### src/rtl/arm_pipe_pkg.sv
// Shared types and constants for the pipeline memory-access stage.
package arm_pipe_pkg;

   // Memory-access FSM: IDLE accepts instructions, WAIT holds a bus request.
   typedef enum logic {
      ST_IDLE = 1'b0,
      ST_WAIT = 1'b1
   } state_t;

   // Default bus-abort limit, in WAIT cycles.
   localparam int TIMEOUT_DEFAULT = 255;

   // Byte-enable patterns: full word, and lane 0 (shifted up for other lanes).
   localparam logic [3:0] BE_WORD  = 4'hF;
   localparam logic [3:0] BE_LANE0 = 4'b0001;

   // Byte enable for a single byte at the given lane.
   function automatic logic [3:0] lane_be(input logic [1:0] lane);
      return BE_LANE0 << lane;
   endfunction

endpackage

### src/rtl/mem_access_ctrl_if.sv
// Data-memory bus between the memory-access stage (master) and data memory (slave).
// Handshake: the master raises mem_req with mem_addr/mem_we/mem_be/mem_wdata and
// keeps all of them stable until the slave returns mem_ready=1; the transfer
// completes in the cycle where mem_req and mem_ready are both high, and mem_rdata
// is only meaningful in that cycle. mem_ready without mem_req carries no meaning.
interface mem_access_ctrl_if;
   logic        mem_req;
   logic        mem_we;
   logic [31:0] mem_addr;
   logic [3:0]  mem_be;
   logic [31:0] mem_wdata;
   logic        mem_ready;
   logic [31:0] mem_rdata;

   modport master (
      output mem_req, mem_we, mem_addr, mem_be, mem_wdata,
      input  mem_ready, mem_rdata
   );

   modport slave (
      input  mem_req, mem_we, mem_addr, mem_be, mem_wdata,
      output mem_ready, mem_rdata
   );
endinterface

### src/rtl/byte_lane_unit.sv
// Byte-lane steering: byte enable, store-byte replication and load-byte extract.
module byte_lane_unit
   import arm_pipe_pkg::*;
(
   input  logic [1:0]  lane,
   input  logic [31:0] rdata,
   input  logic [7:0]  store_byte,
   output logic [3:0]  be,
   output logic [31:0] wdata_rep,
   output logic [31:0] load_ext
);

   // Pure steering; the byte sits on every lane so memory picks it via be.
   always_comb begin
      be        = lane_be(lane);
      wdata_rep = {4{store_byte}};
      load_ext  = 32'h0;
      case (lane)
         2'd0:    load_ext = {24'h0, rdata[7:0]};
         2'd1:    load_ext = {24'h0, rdata[15:8]};
         2'd2:    load_ext = {24'h0, rdata[23:16]};
         default: load_ext = {24'h0, rdata[31:24]};
      endcase
   end

endmodule

### src/rtl/mem_access_ctrl.sv
// Memory-access pipeline stage: retires ALU results, issues loads/stores to data
// memory with stall-until-ready, flags misaligned word accesses and aborts stuck
// bus transfers after TIMEOUT WAIT cycles.
module mem_access_ctrl
   import arm_pipe_pkg::*;
#(
   parameter int TIMEOUT = TIMEOUT_DEFAULT
) (
   input  logic               clk,
   input  logic               reset,
   input  logic               ex_valid,
   input  logic               reg_write_enable_in,
   input  logic               mem_write_enable_in,
   input  logic               mem_read_enable_in,
   input  logic               byte_access_in,
   input  logic [3:0]         rd_in,
   input  logic [31:0]        alu_result_in,
   input  logic [31:0]        store_data_in,
   output logic               stall_out,
   mem_access_ctrl_if.master  mem,
   output logic               wb_valid,
   output logic               wb_reg_write,
   output logic [3:0]         wb_rd,
   output logic [31:0]        wb_data,
   output logic               align_fault,
   output logic               bus_error,
   output state_t             fsm_state
);

   localparam logic [7:0] CNT_LAST = 8'(TIMEOUT - 1);

   state_t      state, state_nxt;
   logic [7:0]  cnt;
   logic        r_we, r_byte, r_rw;
   logic [3:0]  r_rd;
   logic [31:0] r_alu, r_sdata;
   logic        is_mem, misalign, accept, start_mem, in_wait, done, timeout;
   logic [3:0]  lane_be_w;
   logic [31:0] lane_wdata, lane_load;

   assign fsm_state = state;
   assign is_mem    = mem_write_enable_in | mem_read_enable_in;
   assign misalign  = is_mem & ~byte_access_in & (alu_result_in[1:0] != 2'b00);
   assign accept    = (state == ST_IDLE) & ex_valid;
   assign start_mem = accept & is_mem & ~misalign;
   assign in_wait   = (state == ST_WAIT);
   assign done      = in_wait & mem.mem_ready;
   assign timeout   = in_wait & ~mem.mem_ready & (cnt == CNT_LAST);

   byte_lane_unit u_lane (
      .lane       (r_alu[1:0]),
      .rdata      (mem.mem_rdata),
      .store_byte (r_sdata[7:0]),
      .be         (lane_be_w),
      .wdata_rep  (lane_wdata),
      .load_ext   (lane_load)
   );

   // State register; async reset drops the bus request immediately.
   always_ff @(posedge clk or posedge reset) begin
      if (reset) state <= ST_IDLE;
      else       state <= state_nxt;
   end

   // Next state, stall and bus outputs; bus fields come from captured registers.
   always_comb begin
      state_nxt     = state;
      stall_out     = 1'b0;
      mem.mem_req   = 1'b0;
      mem.mem_we    = 1'b0;
      mem.mem_addr  = 32'h0;
      mem.mem_be    = 4'h0;
      mem.mem_wdata = 32'h0;
      case (state)
         ST_IDLE: begin
            stall_out = start_mem;
            if (start_mem) state_nxt = ST_WAIT;
         end
         ST_WAIT: begin
            stall_out     = ~mem.mem_ready & ~timeout;
            mem.mem_req   = 1'b1;
            mem.mem_we    = r_we;
            mem.mem_addr  = {r_alu[31:2], 2'b00};
            mem.mem_be    = r_byte ? lane_be_w : BE_WORD;
            mem.mem_wdata = r_byte ? lane_wdata : r_sdata;
            if (done || timeout) state_nxt = ST_IDLE;
         end
         default: state_nxt = ST_IDLE;
      endcase
   end

   // Instruction capture, timeout counter and writeback/event pulses.
   always_ff @(posedge clk or posedge reset) begin
      if (reset) begin
         cnt          <= 8'h0;
         r_we         <= 1'b0;
         r_byte       <= 1'b0;
         r_rw         <= 1'b0;
         r_rd         <= 4'h0;
         r_alu        <= 32'h0;
         r_sdata      <= 32'h0;
         wb_valid     <= 1'b0;
         wb_reg_write <= 1'b0;
         wb_rd        <= 4'h0;
         wb_data      <= 32'h0;
         align_fault  <= 1'b0;
         bus_error    <= 1'b0;
      end else begin
         wb_valid    <= 1'b0;
         align_fault <= 1'b0;
         bus_error   <= 1'b0;
         if (start_mem)                       cnt <= 8'h0;
         else if (in_wait && !mem.mem_ready)  cnt <= cnt + 8'h1;
         if (accept) begin
            r_we    <= mem_write_enable_in;
            r_byte  <= byte_access_in;
            r_rw    <= reg_write_enable_in;
            r_rd    <= rd_in;
            r_alu   <= alu_result_in;
            r_sdata <= store_data_in;
            if (!is_mem || misalign) begin
               wb_valid     <= 1'b1;
               wb_reg_write <= reg_write_enable_in & ~misalign;
               wb_rd        <= rd_in;
               wb_data      <= alu_result_in;
               align_fault  <= misalign;
            end
         end
         if (done) begin
            wb_valid     <= 1'b1;
            wb_reg_write <= r_rw;
            wb_rd        <= r_rd;
            wb_data      <= r_we ? r_alu : (r_byte ? lane_load : mem.mem_rdata);
         end
         if (timeout) begin
            wb_valid     <= 1'b1;
            wb_reg_write <= 1'b0;
            wb_rd        <= r_rd;
            wb_data      <= r_alu;
            bus_error    <= 1'b1;
         end
      end
   end

endmodule

### src/flat_wrapper.sv
// flat-port wrapper written by rule: the top's interface ports become plain ports
module mem_access_ctrl_flat import arm_pipe_pkg::*;
#(
   parameter int TIMEOUT = TIMEOUT_DEFAULT
)
  (clk, reset, ex_valid, reg_write_enable_in, mem_write_enable_in, mem_read_enable_in, byte_access_in, rd_in, alu_result_in, store_data_in, stall_out, wb_valid, wb_reg_write, wb_rd, wb_data, align_fault, bus_error, fsm_state, mem_mem_req, mem_mem_we, mem_mem_addr, mem_mem_be, mem_mem_wdata, mem_mem_ready, mem_mem_rdata);
  mem_access_ctrl_if mem_i ();
  input  logic clk;
  input  logic reset;
  input  logic ex_valid;
  input  logic reg_write_enable_in;
  input  logic mem_write_enable_in;
  input  logic mem_read_enable_in;
  input  logic byte_access_in;
  input  logic [3:0] rd_in;
  input  logic [31:0] alu_result_in;
  input  logic [31:0] store_data_in;
  output logic stall_out;
  output logic wb_valid;
  output logic wb_reg_write;
  output logic [3:0] wb_rd;
  output logic [31:0] wb_data;
  output logic align_fault;
  output logic bus_error;
  output state_t fsm_state;
  output wire logic [$bits(mem_i.mem_req)-1:0] mem_mem_req;
  output wire logic [$bits(mem_i.mem_we)-1:0] mem_mem_we;
  output wire logic [$bits(mem_i.mem_addr)-1:0] mem_mem_addr;
  output wire logic [$bits(mem_i.mem_be)-1:0] mem_mem_be;
  output wire logic [$bits(mem_i.mem_wdata)-1:0] mem_mem_wdata;
  input wire logic [$bits(mem_i.mem_ready)-1:0] mem_mem_ready;
  input wire logic [$bits(mem_i.mem_rdata)-1:0] mem_mem_rdata;
  assign mem_mem_req = mem_i.mem_req;
  assign mem_mem_we = mem_i.mem_we;
  assign mem_mem_addr = mem_i.mem_addr;
  assign mem_mem_be = mem_i.mem_be;
  assign mem_mem_wdata = mem_i.mem_wdata;
  assign mem_i.mem_ready = mem_mem_ready;
  assign mem_i.mem_rdata = mem_mem_rdata;
  mem_access_ctrl #(.TIMEOUT(TIMEOUT)) u_core (.clk(clk), .reset(reset), .ex_valid(ex_valid), .reg_write_enable_in(reg_write_enable_in), .mem_write_enable_in(mem_write_enable_in), .mem_read_enable_in(mem_read_enable_in), .byte_access_in(byte_access_in), .rd_in(rd_in), .alu_result_in(alu_result_in), .store_data_in(store_data_in), .stall_out(stall_out), .mem(mem_i), .wb_valid(wb_valid), .wb_reg_write(wb_reg_write), .wb_rd(wb_rd), .wb_data(wb_data), .align_fault(align_fault), .bus_error(bus_error), .fsm_state(fsm_state));
endmodule
### config.mk
export PLATFORM = asap7
export DESIGN_NAME = mem_access_ctrl_flat
export DESIGN_NICKNAME = d
export VERILOG_FILES = /design/src/rtl/arm_pipe_pkg.sv /design/src/rtl/mem_access_ctrl_if.sv /design/src/rtl/byte_lane_unit.sv /design/src/rtl/mem_access_ctrl.sv /design/src/flat_wrapper.sv
export SDC_FILE = /design/constraint.sdc
export NUM_CORES = 1
export LEC_CHECK = 0
export BUFFER_PORTS_ARGS = -buffer_cell BUFx2_ASAP7_75t_R
export CAP_MARGIN = 20
export CORE_ASPECT_RATIO = 0.75
export CORE_MARGIN = 1
export CORE_UTILIZATION = 50
export CORNER = TC
export DETAILED_ROUTE_END_ITERATION = 8
export PLACE_DENSITY_LB_ADDON = 0.3
export SKIP_LAST_GASP = 1
export SLEW_MARGIN = 15
export SYNTH_ARGS = -nofsm -noshare
export SYNTH_HDL_FRONTEND = slang
export SYNTH_SLANG_ARGS = --single-unit
### constraint.sdc
# times in ps, capacitances in fF
create_clock -name clk -period 669 [get_ports clk]
set_clock_uncertainty 10 [all_clocks]
set_input_delay 133.8 -clock clk [delete_from_list [all_inputs] [get_ports clk]]
set_output_delay 133.8 -clock clk [all_outputs]
set_load 5 [all_outputs]
==> results of run 1 <==
per-stage QoR:
stage	hold WS, ps	setup WS (ps)
finish	47.4	116
global route	48.6	103
CTS	47.1	117
detailed placement	47.5	197
global placement	46.9	199
floorplan	45.0	203
kinds of logic after synthesis:
family | count (synthesis) | synth area share (%)
AO/OA/AOI/OAI | 243 | 28.5
AND/OR/NAND/NOR | 207 | 18.4
buffers and inverters | 133 | 8.12
flip-flops | 120 | 44.8
other | 2 | 0.0861
XOR/XNOR | 1 | 0.158
worst max-delay path: stages (launching register included):
cell         delay [ps]
DFFASRHQNx1          82
OR4x1                48
OR5x2                67
NAND3x2              69
NAND2x1              23
BUFx2                34
cells in the mapped netlist (9+ instances only):
| cell | number | area [sq um] |
|---|---|---|
| DFFASRHQNx1 | 120 | 45.5 |
| NAND2x1 | 92 | 8.05 |
| INVx1 | 74 | 3.24 |
| OA21x2 | 74 | 7.55 |
| AOI22x1 | 54 | 7.87 |
| BUFx2 | 50 | 3.65 |
| NOR2x1 | 45 | 3.94 |
| OA211x2 | 38 | 4.43 |
| OR2x2 | 33 | 2.89 |
| AOI21x1 | 32 | 3.73 |
| AO21x1 | 15 | 1.31 |
| AND2x2 | 10 | 0.875 |
| AND3x1 | 9 | 0.787 |
how the worst max path moves through the flow:
| stage | startpoint | end | slack (ps) |
|---|---|---|---|
| after floorplan | reset | u_core.align_fault | 203 |
| after global placement | mem_mem_ready | u_core.wb_reg_write | 199 |
| after detailed placement | mem_mem_ready | u_core.wb_reg_write | 197 |
| after CTS | u_core.cnt[4] | stall_out | 117 |
| after global routing | u_core.cnt[4] | stall_out | 103 |
| final | u_core.cnt[4] | stall_out | 116 |
cell usage in the layout, fill, tap and decap left out, types with 2 or more instances in the layout:
cell type / instances
INVx1: 73
AOI21x1: 32
OAI22x1: 2
TIELOx1: 2
NOR2x1: 45
AND2x2: 10
AO32x1: 7
OR4x1: 5
OR5x1: 2
OA21x2: 74
NAND2x1: 92
INVx3: 5
AND4x1: 2
TIEHIx1: 120
AOI22x1: 54
BUFx6f: 2
AO222x2: 3
OR2x2: 33
INVx4: 4
BUFx2: 220
AOI211x1: 2
BUFx24: 2
OR3x1: 5
AO221x1: 2
AND3x1: 9
OAI21x1: 8
INVx5: 2
OA22x2: 6
BUFx3: 5
DFFASRHQNx1: 120
BUFx10: 17
AO21x1: 15
OA211x2: 38
power by group:
group	leakage (nW)	total, W	switching [W]	internal [W]
clock network	6.75	0.000220	0.0000931	0.000126
registers	22.0	0.000290	0.0000438	0.000246
logic	60.4	0.000301	0.000181	0.000119
cell type report:
type / instances / area, sq um
Clock buffer: 22 / 3.97
Clock inverter: 10 / 0.846
Fill cell: 1124 / 72.7
Inverter: 74 / 3.27
Multi-Input combinational cell: 451 / 47.8
Sequential cell: 120 / 45.5
Tap cell: 90 / 2.62
Tie cell: 122 / 5.34
Timing Repair Buffer: 226 / 17.4
registers in the layout, indices dropped and copies added, names as in the netlist, 4 cells and up:
| name | count |
|---|---|
| u_core.wb_data | 32 |
| u_core.wb_rd | 4 |
| u_core.cnt | 8 |
| u_core.r_rd | 4 |
| u_core.r_alu | 32 |
| u_core.r_sdata | 32 |
routing by layer:
layer	global-route usage, %	vias to the layer above
M1	-	2895
M2	28.7	4422
M3	19.8	736
M4	5.15	157
M5	3.80	0
M6	0	0
M7	0	-
==> results by group, run 1 <==
Clock network
  – Post-CTS Repair Setup Buffers: 0
  – CTS root buf: BUFx4
  – Clk sinks: 120
  – Hold-fix buffers at CTS: 0
  – Clock slew at reported path FFs: 14 ps
  – CTS Buf Count: 17
  – Clk Latency, worst-skew pair: 83 ps
  – H-Tree Depth: 4
  – Cts repair resizes: 0
  – CTS Buffer Depth: 2
  – CTS tree: built

STA
  – Slew margin rel.: 19.8%
  – Total negative slack: 0 ps
  – Max Clock Freq: 1810 MHz
  – RSZ-0062 raised after global routing: false
  – Actual slew at the worst max-slew pin: 257 ps
  – Period minus WS final: 553 ps
  – Max Slew Vio Count: 0
  – Final setup violation count: 0
  – Tcrit/Tclk final: 82.6%
  – Final hold violation count: 0

Global routing
  – GR Overflow Total: 0
  – Total GRT Usage: 11.5%
  – Pin count of the biggest net entering global routing: 126
  – Vias in the first global route: 7288
  – First-pass GRT wire length: 3.91 mm

Routing
  – Total vias in the final route: 8210
  – Antenna-violating nets left: 0
  – 1st-iter DRT viols: 249
  – WL M4: 392 um
  – DRC viols: 0
  – Per-cell routed wire length: 2.28 um
  – M3 wire length: 1.09 mm
  – Vias per cell: 7.36
  – M2 WL: 933 um
  – DR top layer: M5
  – Drt first pass iters: 4
  – Final WL: 2.54 mm

Yosys
  – Synth cell types: 34
  – Synth warn: 1
  – Post-Syn Instances: 706
  – Async S/R FF share, synth: 100%
  – Mean post-synth cell area: 0.144 sq um
  – Mapped cell area: 102 sq um
  – #FFs+latches synth: 120
  – Main synth FF type: DFFASRHQNx1
  – Sequential cell area fraction in the yosys report: 44.8%

Layout
  – Ant. Diodes: 0
  – Share of cells above drive strength 1: 41.7%
  – Area grow syn2layout: 24.7%
  – Finished Core Util: 63.5%
  – Final Cell Area: 127 sq um
  – Layout net count: 1120
  – Finished Layout Cells: 1115

Critical path
  – Crit. End Element: output port
  – FF-to-FF End: u_core.wb_data[29]
  – Cells on worst reg2reg path: 5
  – Startpoint types: register
  – R2r setup slk: 208 ps
  – WS Path Type: register to output port
  – Worst Path Max Fanout: 34
  – Arrival @ worst endpoint: 409 ps
  – Reg-to-reg critical path startpoint: u_core.cnt[4]
  – Req. time, crit path: 525 ps

Floorplanning
  – Die height: 14.3 um
  – Starting Density: 51.0%
  – Row cnt: 45
  – Core area: 199 sq um
  – Die X: 18.5 um
  – Total Die Area: 265 sq um
  – Io pins: 220

Status
  – Status: complete, no violations

Power and ir drop
  – VDD IR max: 2980 uV
  – Total chip power: 0.000810 W
  – Static leakage: 89.1 nW
  – PwrDens: 6390 nW/um^2

Place
  – DP Area: 121 sq um
  – HPWL Detailed: 1.88 mm
  – PortBufs: 217
  – Placed Cells incl. Taps: 1081
  – RePlAce Congestion: 0.574

Worst hold path
  – Hold Path End: u_core.wb_data[25]
  – HP Start: u_core.wb_data[25]
  – Worst Hold Path Cells: 1
  – Worst Hold Class: register to register

Run
  – Max cap viols: 0
Power figures use the tool's default switching activity.
==> inputs of run 2 (changes only) <==
--- a/config.mk
+++ b/config.mk
@@ -5,6 +5,7 @@
 export SDC_FILE = /design/constraint.sdc
 export NUM_CORES = 1
 export LEC_CHECK = 0
+export ABC_AREA = 1
 export BUFFER_PORTS_ARGS = -buffer_cell BUFx2_ASAP7_75t_R
 export CAP_MARGIN = 20
 export CORE_ASPECT_RATIO = 0.75
==> constraint.sdc (replaced) <==
# times in ps, capacitances in fF
create_clock -name clk -period 530 [get_ports clk]
set_clock_uncertainty 10 [all_clocks]
set_input_delay 106 -clock clk [delete_from_list [all_inputs] [get_ports clk]]
set_output_delay 106 -clock clk [all_outputs]
set_load 5 [all_outputs]
==> results by group, run 2 <==
Routing
  – 1st-iter DRT viols: 284 (was 249)
  – Total vias in the final route: 9898 (was 8210)
  – DRC viols: 0 (unchanged)
  – Final WL: 3.11 mm (was 2.54 mm)
  – Antenna-violating nets left: 0 (unchanged)
  – Drt first pass iters: 4 (unchanged)
  – Vias per cell: 7.03 (was 7.36)
  – Per-cell routed wire length: 2.21 um (was 2.28 um)

Place
  – DP Area: 141 sq um (was 121 sq um)
  – PortBufs: 217 (unchanged)
  – Placed Cells incl. Taps: 1375 (was 1081)
  – HPWL Detailed: 2.26 mm (was 1.88 mm)
  – RePlAce Congestion: 0.590 (was 0.574)

Floorplanning
  – Row cnt: 49 (was 45)
  – Io pins: 220 (unchanged)
  – Core area: 236 sq um (was 199 sq um)
  – Die X: 19.9 um (was 18.5 um)
  – Starting Density: 50.9% (was 51.0%)
  – Total Die Area: 306 sq um (was 265 sq um)
  – Die height: 15.4 um (was 14.3 um)

Critical path
  – Arrival @ worst endpoint: 379 ps (was 409 ps)
  – Startpoint types: register (unchanged)
  – Req. time, crit path: 414 ps (was 525 ps)
  – Worst Path Max Fanout: 97 (was 34)
  – Crit path cell chain: BUFx10 > NOR2x1 > BUFx2 (was OR4x1 > OR5x2 > NAND3x2 > NAND2x1 > BUFx2)
  – Crit. End Element: output port (unchanged)
  – WS Path Type: register to output port (unchanged)
  – Crit path max-delay cell type: DFFASRHQNx1 (unchanged)
  – CP peak stage delay: 97 ps (was 82 ps)

Yosys
  – Largest area contributor in the netlist: DFFASRHQNx1 (unchanged)
  – Top cell type's share of synthesized area: 37.9% (was 44.8%)
  – Mapped cell area: 120 sq um (was 102 sq um)
  – Main area contributors after synthesis: DFFASRHQNx1 38%, NAND2x1 10%, AO21x1 9.2% (was DFFASRHQNx1 45%, NAND2x1 7.9%, AOI22x1 7.7%)
  – Main synth FF type: DFFASRHQNx1 (unchanged)
  – Post-Syn Instances: 991 (was 706)
  – #FFs+latches synth: 120 (unchanged)
  – Most frequent cell after synthesis: INVx1 (was DFFASRHQNx1)
  – Mean post-synth cell area: 0.121 sq um (was 0.144 sq um)
  – Synth warn: 1 (unchanged)
  – Synth cell types: 25 (was 34)
  – Async S/R FF share, synth: 100% (unchanged)
  – Sequential cell area fraction in the yosys report: 37.9% (was 44.8%)
  – Post-synth top cells: 142 x INVx1, 141 x NAND2x1, 126 x AO21x1 (was 120 x DFFASRHQNx1, 92 x NAND2x1, 74 x INVx1, 74 x OA21x2, 54 x AOI22x1)

Global routing
  – GRT M4 Usage: 5.88% (was 5.15%)
  – Vias in the first global route: 9123 (was 7288)
  – Total GRT Usage: 12.4% (was 11.5%)
  – Most Crowded Layer GR: M2 (unchanged)
  – GR Util M3: 22.0% (was 19.8%)
  – First-pass GRT wire length: 4.81 mm (was 3.91 mm)
  – GR Util M2: 30.2% (was 28.7%)
  – Pin count of the biggest net entering global routing: 98 (was 126)
  – GR Overflow Total: 0 (unchanged)

STA
  – Actual slew at the worst max-slew pin: 224 ps (was 257 ps)
  – Max Slew Vio Count: 0 (unchanged)
  – RSZ-0062 raised after global routing: false (unchanged)
  – Total negative slack: 0 ps (unchanged)
  – Tcrit/Tclk final: 93.5%
  – Final hold violation count: 0 (unchanged)
  – Final setup violation count: 0 (unchanged)
  – Period minus WS final: 495 ps
  – Slew margin rel.: 30.0% (was 19.8%)
  – Max Clock Freq: 2020 MHz

Layout
  – Finished Core Util: 61.7% (was 63.5%)
  – Ant. Diodes: 0 (unchanged)
  – Most frequent cells in the layout: 218 x BUFx2, 141 x INVx1, 141 x NAND2x1, 126 x AO21x1 (was 220 x BUFx2, 120 x DFFASRHQNx1, 120 x TIEHIx1, 92 x NAND2x1, 74 x OA21x2)
  – Layout net count: 1404 (was 1120)
  – Commonest non-fill, non-tap cell in the layout: BUFx2 (unchanged)
  – Finished Layout Cells: 1407 (was 1115)
  – Final Cell Area: 146 sq um (was 127 sq um)
  – Fillcell total: 1374 (was 1124)
  – Area grow syn2layout: 21.4% (was 24.7%)
  – Share of cells above drive strength 1: 22.7% (was 41.7%)
  – Biggest regs: u_core.r_alu: 32 flops, u_core.r_sdata: 32 flops, u_core.wb_data: 32 flops (unchanged)

Power and ir drop
  – Static leakage: 98.6 nW (was 89.1 nW)
  – PwrDens: 7350 nW/um^2 (was 6390 nW/um^2)
  – VDD IR max: 2800 uV (was 2980 uV)

Status
  – Status: complete, no violations (unchanged)

Clock network
  – Clk Latency, worst-skew pair: 86 ps (was 83 ps)
  – H-Tree Depth: 4 (unchanged)
  – CTS Buffer Depth: 2 (unchanged)
  – Clk sinks: 120 (unchanged)
  – Hold-fix buffers at CTS: 0 (unchanged)
  – Clock slew at reported path FFs: 16 ps (was 14 ps)
  – CTS Buf Count: 17 (unchanged)
  – CTS root buf: BUFx4 (unchanged)
  – Post-CTS Repair Setup Buffers: 0 (unchanged)
  – CTS tree: built (unchanged)
  – Cts repair resizes: 0 (unchanged)

Run
  – Max cap viols: 0 (unchanged)

Worst hold path
  – Worst Hold Class: input port to register (was register to register)
run 2: changes by cell type after synthesis, moves of 51 or more:
cell,change
AND3x1,+88
AO21x1,+111
AOI22x1,-51
INVx1,+68
NOR2x1,+69
OA21x2,-62
run 2: final cells by class:
type,instances,area (sq um),share of cell area [%]
Timing Repair Buffer,236,17.8,12.2
Inverter,146,6.47,4.45
Tie cell,122,5.34,3.67
Clock inverter,12,1.12,0.772
Clock buffer,20,3.85,2.65
Tap cell,98,2.86,1.96
Sequential cell,120,45.5,31.3
Multi-Input combinational cell,653,62.6,43.0
run 2: critical path, delay by kind of cell, from the launching register on:
family        cells  cell delay, ps
buf+inv           2              96
flops             1              97
simple gates      1              37
run 2: where the power goes:
part / internal, W / switching, W / total, W
sequential: 0.000300 / 0.0000371 / 0.000337
clock: 0.000161 / 0.000130 / 0.000291
combinational: 0.000150 / 0.000291 / 0.000441
run 2: cells by family after synthesis:
| logic type | count (synthesis) | synth area share (%) |
|---|---|---|
| buffers and inverters | 216 | 9.78 |
| other | 2 | 0.0730 |
| and+or+nand+nor | 385 | 29.1 |
| DFF | 120 | 37.9 |
| AOI/OAI and AO/OA | 268 | 23.2 |
run 2: final timing paths:
kind	from	slack, ps	cells after the start	endpoint
worst max-delay path	u_core.fsm_state	35	3	mem_mem_addr[23]
worst min-delay path	reg_write_enable_in	33	2	u_core.r_rw
worst max register to register	u_core.fsm_state	177	5	u_core.cnt[2]
worst min register to register	u_core.wb_rd[3]	47	1	u_core.wb_rd[3]
max in group asynchronous	reset	319	3	u_core.r_alu[11]
min in group asynchronous	reset	43	2	u_core.r_sdata[29]
run 2: routing by layer:
metal | routed length, um | vias to the layer above
M7 | 0 | -
M6 | 0 | 0
M5 | 111 | 2
M4 | 518 | 138
M3 | 1360 | 803
M2 | 1120 | 5306
M1 | - | 3649
run 2: metrics by stage:
step	setup WS, ps	hold WS (ps)	power [W]
global placement	143	47.2	0.000778
detailed placement	138	47.3	0.000782
floorplan	92.1	44.7	0.000689
finish	34.7	32.7	0.00107
global route	33.4	29.1	0.00110
CTS	52.6	32.0	0.00107
==> inputs of run 3 (changes only) <==
--- a/config.mk
+++ b/config.mk
@@ -8,11 +8,14 @@
 export ABC_AREA = 1
 export BUFFER_PORTS_ARGS = -buffer_cell BUFx2_ASAP7_75t_R
 export CAP_MARGIN = 20
+export CELL_PAD_IN_SITES_DETAIL_PLACEMENT = 2
+export CELL_PAD_IN_SITES_GLOBAL_PLACEMENT = 2
 export CORE_ASPECT_RATIO = 0.75
 export CORE_MARGIN = 1
-export CORE_UTILIZATION = 50
+export CORE_UTILIZATION = 35
 export CORNER = TC
 export DETAILED_ROUTE_END_ITERATION = 8
+export GPL_ROUTABILITY_DRIVEN = 0
 export PLACE_DENSITY_LB_ADDON = 0.3
 export SKIP_LAST_GASP = 1
 export SLEW_MARGIN = 15
==> results by group, run 3 (synthesis gave the netlist of run 2 again) <==
Floorplanning
  – Total Die Area: 421 sq um (was 306 sq um)
  – Core area: 340 sq um (was 236 sq um)
  – Die height: 18.0 um (was 15.4 um)
  – Row cnt: 59 (was 49)
  – Starting Density: 35.3% (was 50.9%)
  – Die X: 23.4 um (was 19.9 um)
  – Io pins: 220 (unchanged)

STA
  – Actual slew at the worst max-slew pin: 234 ps (was 224 ps)
  – Max Clock Freq: 2080 MHz (was 2020 MHz)
  – RSZ-0062 raised after global routing: false (unchanged)
  – Final setup violation count: 0 (unchanged)
  – Final hold violation count: 0 (unchanged)
  – Total negative slack: 0 ps (unchanged)
  – Period minus WS final: 480 ps (was 495 ps)
  – Tcrit/Tclk final: 90.5% (was 93.5%)
  – Max Slew Vio Count: 0 (unchanged)
  – Worst setup margin: 50.1 ps (was 34.7 ps)
  – Slew margin rel.: 26.9% (was 30.0%)

Place
  – PortBufs: 217 (unchanged)
  – HPWL Detailed: 2.64 mm (was 2.26 mm)
  – Dpl ws: 78.5 ps (was 138 ps)

Routing
  – Vias per cell: 6.93 (was 7.03)
  – Antenna-violating nets left: 0 (unchanged)
  – 1st-iter DRT viols: 163 (was 284)
  – Drt first pass iters: 3 (was 4)
  – M3 wire length: 1.66 mm (was 1.36 mm)
  – Per-cell routed wire length: 2.57 um (was 2.21 um)
  – DRC viols: 0 (unchanged)
  – Total vias in the final route: 9880 (was 9898)
  – M2 WL: 1.54 mm (was 1.12 mm)
  – WL M4: 331 um (was 518 um)
  – Final WL: 3.67 mm (was 3.11 mm)

Run
  – Max cap viols: 0 (unchanged)

Global routing
  – GR Overflow Total: 0 (unchanged)
  – Pin count of the biggest net entering global routing: 75 (was 98)
  – Vias in the first global route: 9740 (was 9123)
  – First-pass GRT wire length: 5.57 mm (was 4.81 mm)
  – Total GRT Usage: 10.6% (was 12.4%)

Layout
  – Biggest regs: u_core.r_alu: 32 flops, u_core.r_sdata: 32 flops, u_core.wb_data: 32 flops (unchanged)
  – Fillcell total: 2330 (was 1374)
  – Multi-input logic area: 62.6 sq um (unchanged)
  – Most frequent cells in the layout: 219 x BUFx2, 141 x INVx1, 141 x NAND2x1, 126 x AO21x1 (was 218 x BUFx2, 141 x INVx1, 141 x NAND2x1, 126 x AO21x1)
  – Commonest non-fill, non-tap cell in the layout: BUFx2 (unchanged)
  – Layout net count: 1402 (was 1404)
  – Share of cells above drive strength 1: 22.6% (was 22.7%)
  – Area grow syn2layout: 23.9% (was 21.4%)
  – Register area: 45.5 sq um (unchanged)
  – Ant. Diodes: 0 (unchanged)

Clock network
  – Cts repair resizes: 0 (unchanged)
  – Clk sinks: 120 (unchanged)
  – Post-CTS Repair Setup Buffers: 0 (unchanged)
  – Hold-fix buffers at CTS: 0 (unchanged)
  – CTS root buf: BUFx8 (was BUFx4)
  – Clock slew at reported path FFs: 12 ps (was 16 ps)
  – Clk Latency, worst-skew pair: 78 ps (was 86 ps)
  – CTS tree: built (unchanged)
  – H-Tree Depth: 4 (unchanged)
  – CTS Buf Count: 17 (unchanged)
  – CTS Buffer Depth: 2 (unchanged)

Critical path
  – CP peak stage delay: 91 ps (was 97 ps)
  – Startpoint types: register (unchanged)
  – Crit path cell chain: BUFx6f > NOR2x1 > BUFx2 (was BUFx10 > NOR2x1 > BUFx2)
  – Crit path max-delay cell type: DFFASRHQNx1 (unchanged)
  – Crit. End Element: output port (unchanged)
  – Req. time, crit path: 414 ps (about the same)
  – Worst Path Max Fanout: 74 (was 97)
  – Arrival @ worst endpoint: 364 ps (was 379 ps)
  – WS Path Type: register to output port (unchanged)

Worst hold path
  – Worst Hold Class: input port to register (unchanged)

Status
  – Status: complete, no violations (unchanged)

Power and ir drop
  – Static leakage: 103 nW (was 98.6 nW)
  – PwrDens: 8130 nW/um^2 (was 7350 nW/um^2)
  – VDD IR max: 3360 uV (was 2800 uV)
[run 3: final timing paths]
| path | start | slack [ps] | depth (start not counted) | end |
|---|---|---|---|---|
| max | u_core.fsm_state | 50 | 3 | mem_mem_wdata[0] |
| min in group asynchronous | reset | 41 | 2 | u_core.wb_data[21] |
| max reg2reg | u_core.fsm_state | 167 | 6 | u_core.wb_data[17] |
| max in group asynchronous | reset | 334 | 3 | u_core.cnt[1] |
| min | reg_write_enable_in | 41 | 2 | u_core.r_rw |
| min reg2reg | u_core.wb_rd[3] | 47 | 1 | u_core.wb_rd[3] |
[run 3: worst max-delay path: cells and delay by family, from the launching register on]
kind | cells | cell delay (ps)
buf+inv | 2 | 85
flops | 1 | 91
simple gates | 1 | 39
[run 3: cell type report]
type	instances	share of cell area [%]
tie	122	3.59
clock buffer	29	4.97
sequential	120	30.6
tap	118	2.32
multi-input combinational	653	42.1
timing repair buffer	234	11.8
clock inverter	3	0.147
inverter	146	4.36
[run 3: metal layers]
| metal | part of all wire, % | global-route usage, % | up-vias |
|---|---|---|---|
| M1 | - | - | 3645 |
| M6 | 0 | 0 | 0 |
| M3 | 45 | 20.2 | 524 |
| M2 | 42 | 24.8 | 5566 |
| M7 | 0 | 0 | - |
| M4 | 9.0 | 4.34 | 145 |
| M5 | 3.8 | 2.81 | 0 |
[run 3: report_power, final]
part | leakage [nW] | total, W | switching [W] | internal (W)
sequential | 20.9 | 0.000338 | 0.0000377 | 0.000301
combinational | 70.4 | 0.000445 | 0.000295 | 0.000150
clock | 11.6 | 0.000424 | 0.000134 | 0.000290
total | 103 | 0.00121 | 0.000467 | 0.000741
[run 3: stage by stage]
stage	instances	cell area (sq um)	util (%)	hold WS, ps	power [W]
CTS	1425	149	43.7	37.2	0.00121
floorplan	1111	125	-	44.7	0.000689
global placement	1393	141	41.5	47.4	0.000786
global route	1425	149	43.7	37.6	0.00125
finish	1425	149	43.7	41.1	0.00121
detailed placement	1393	141	41.5	48.0	0.000789
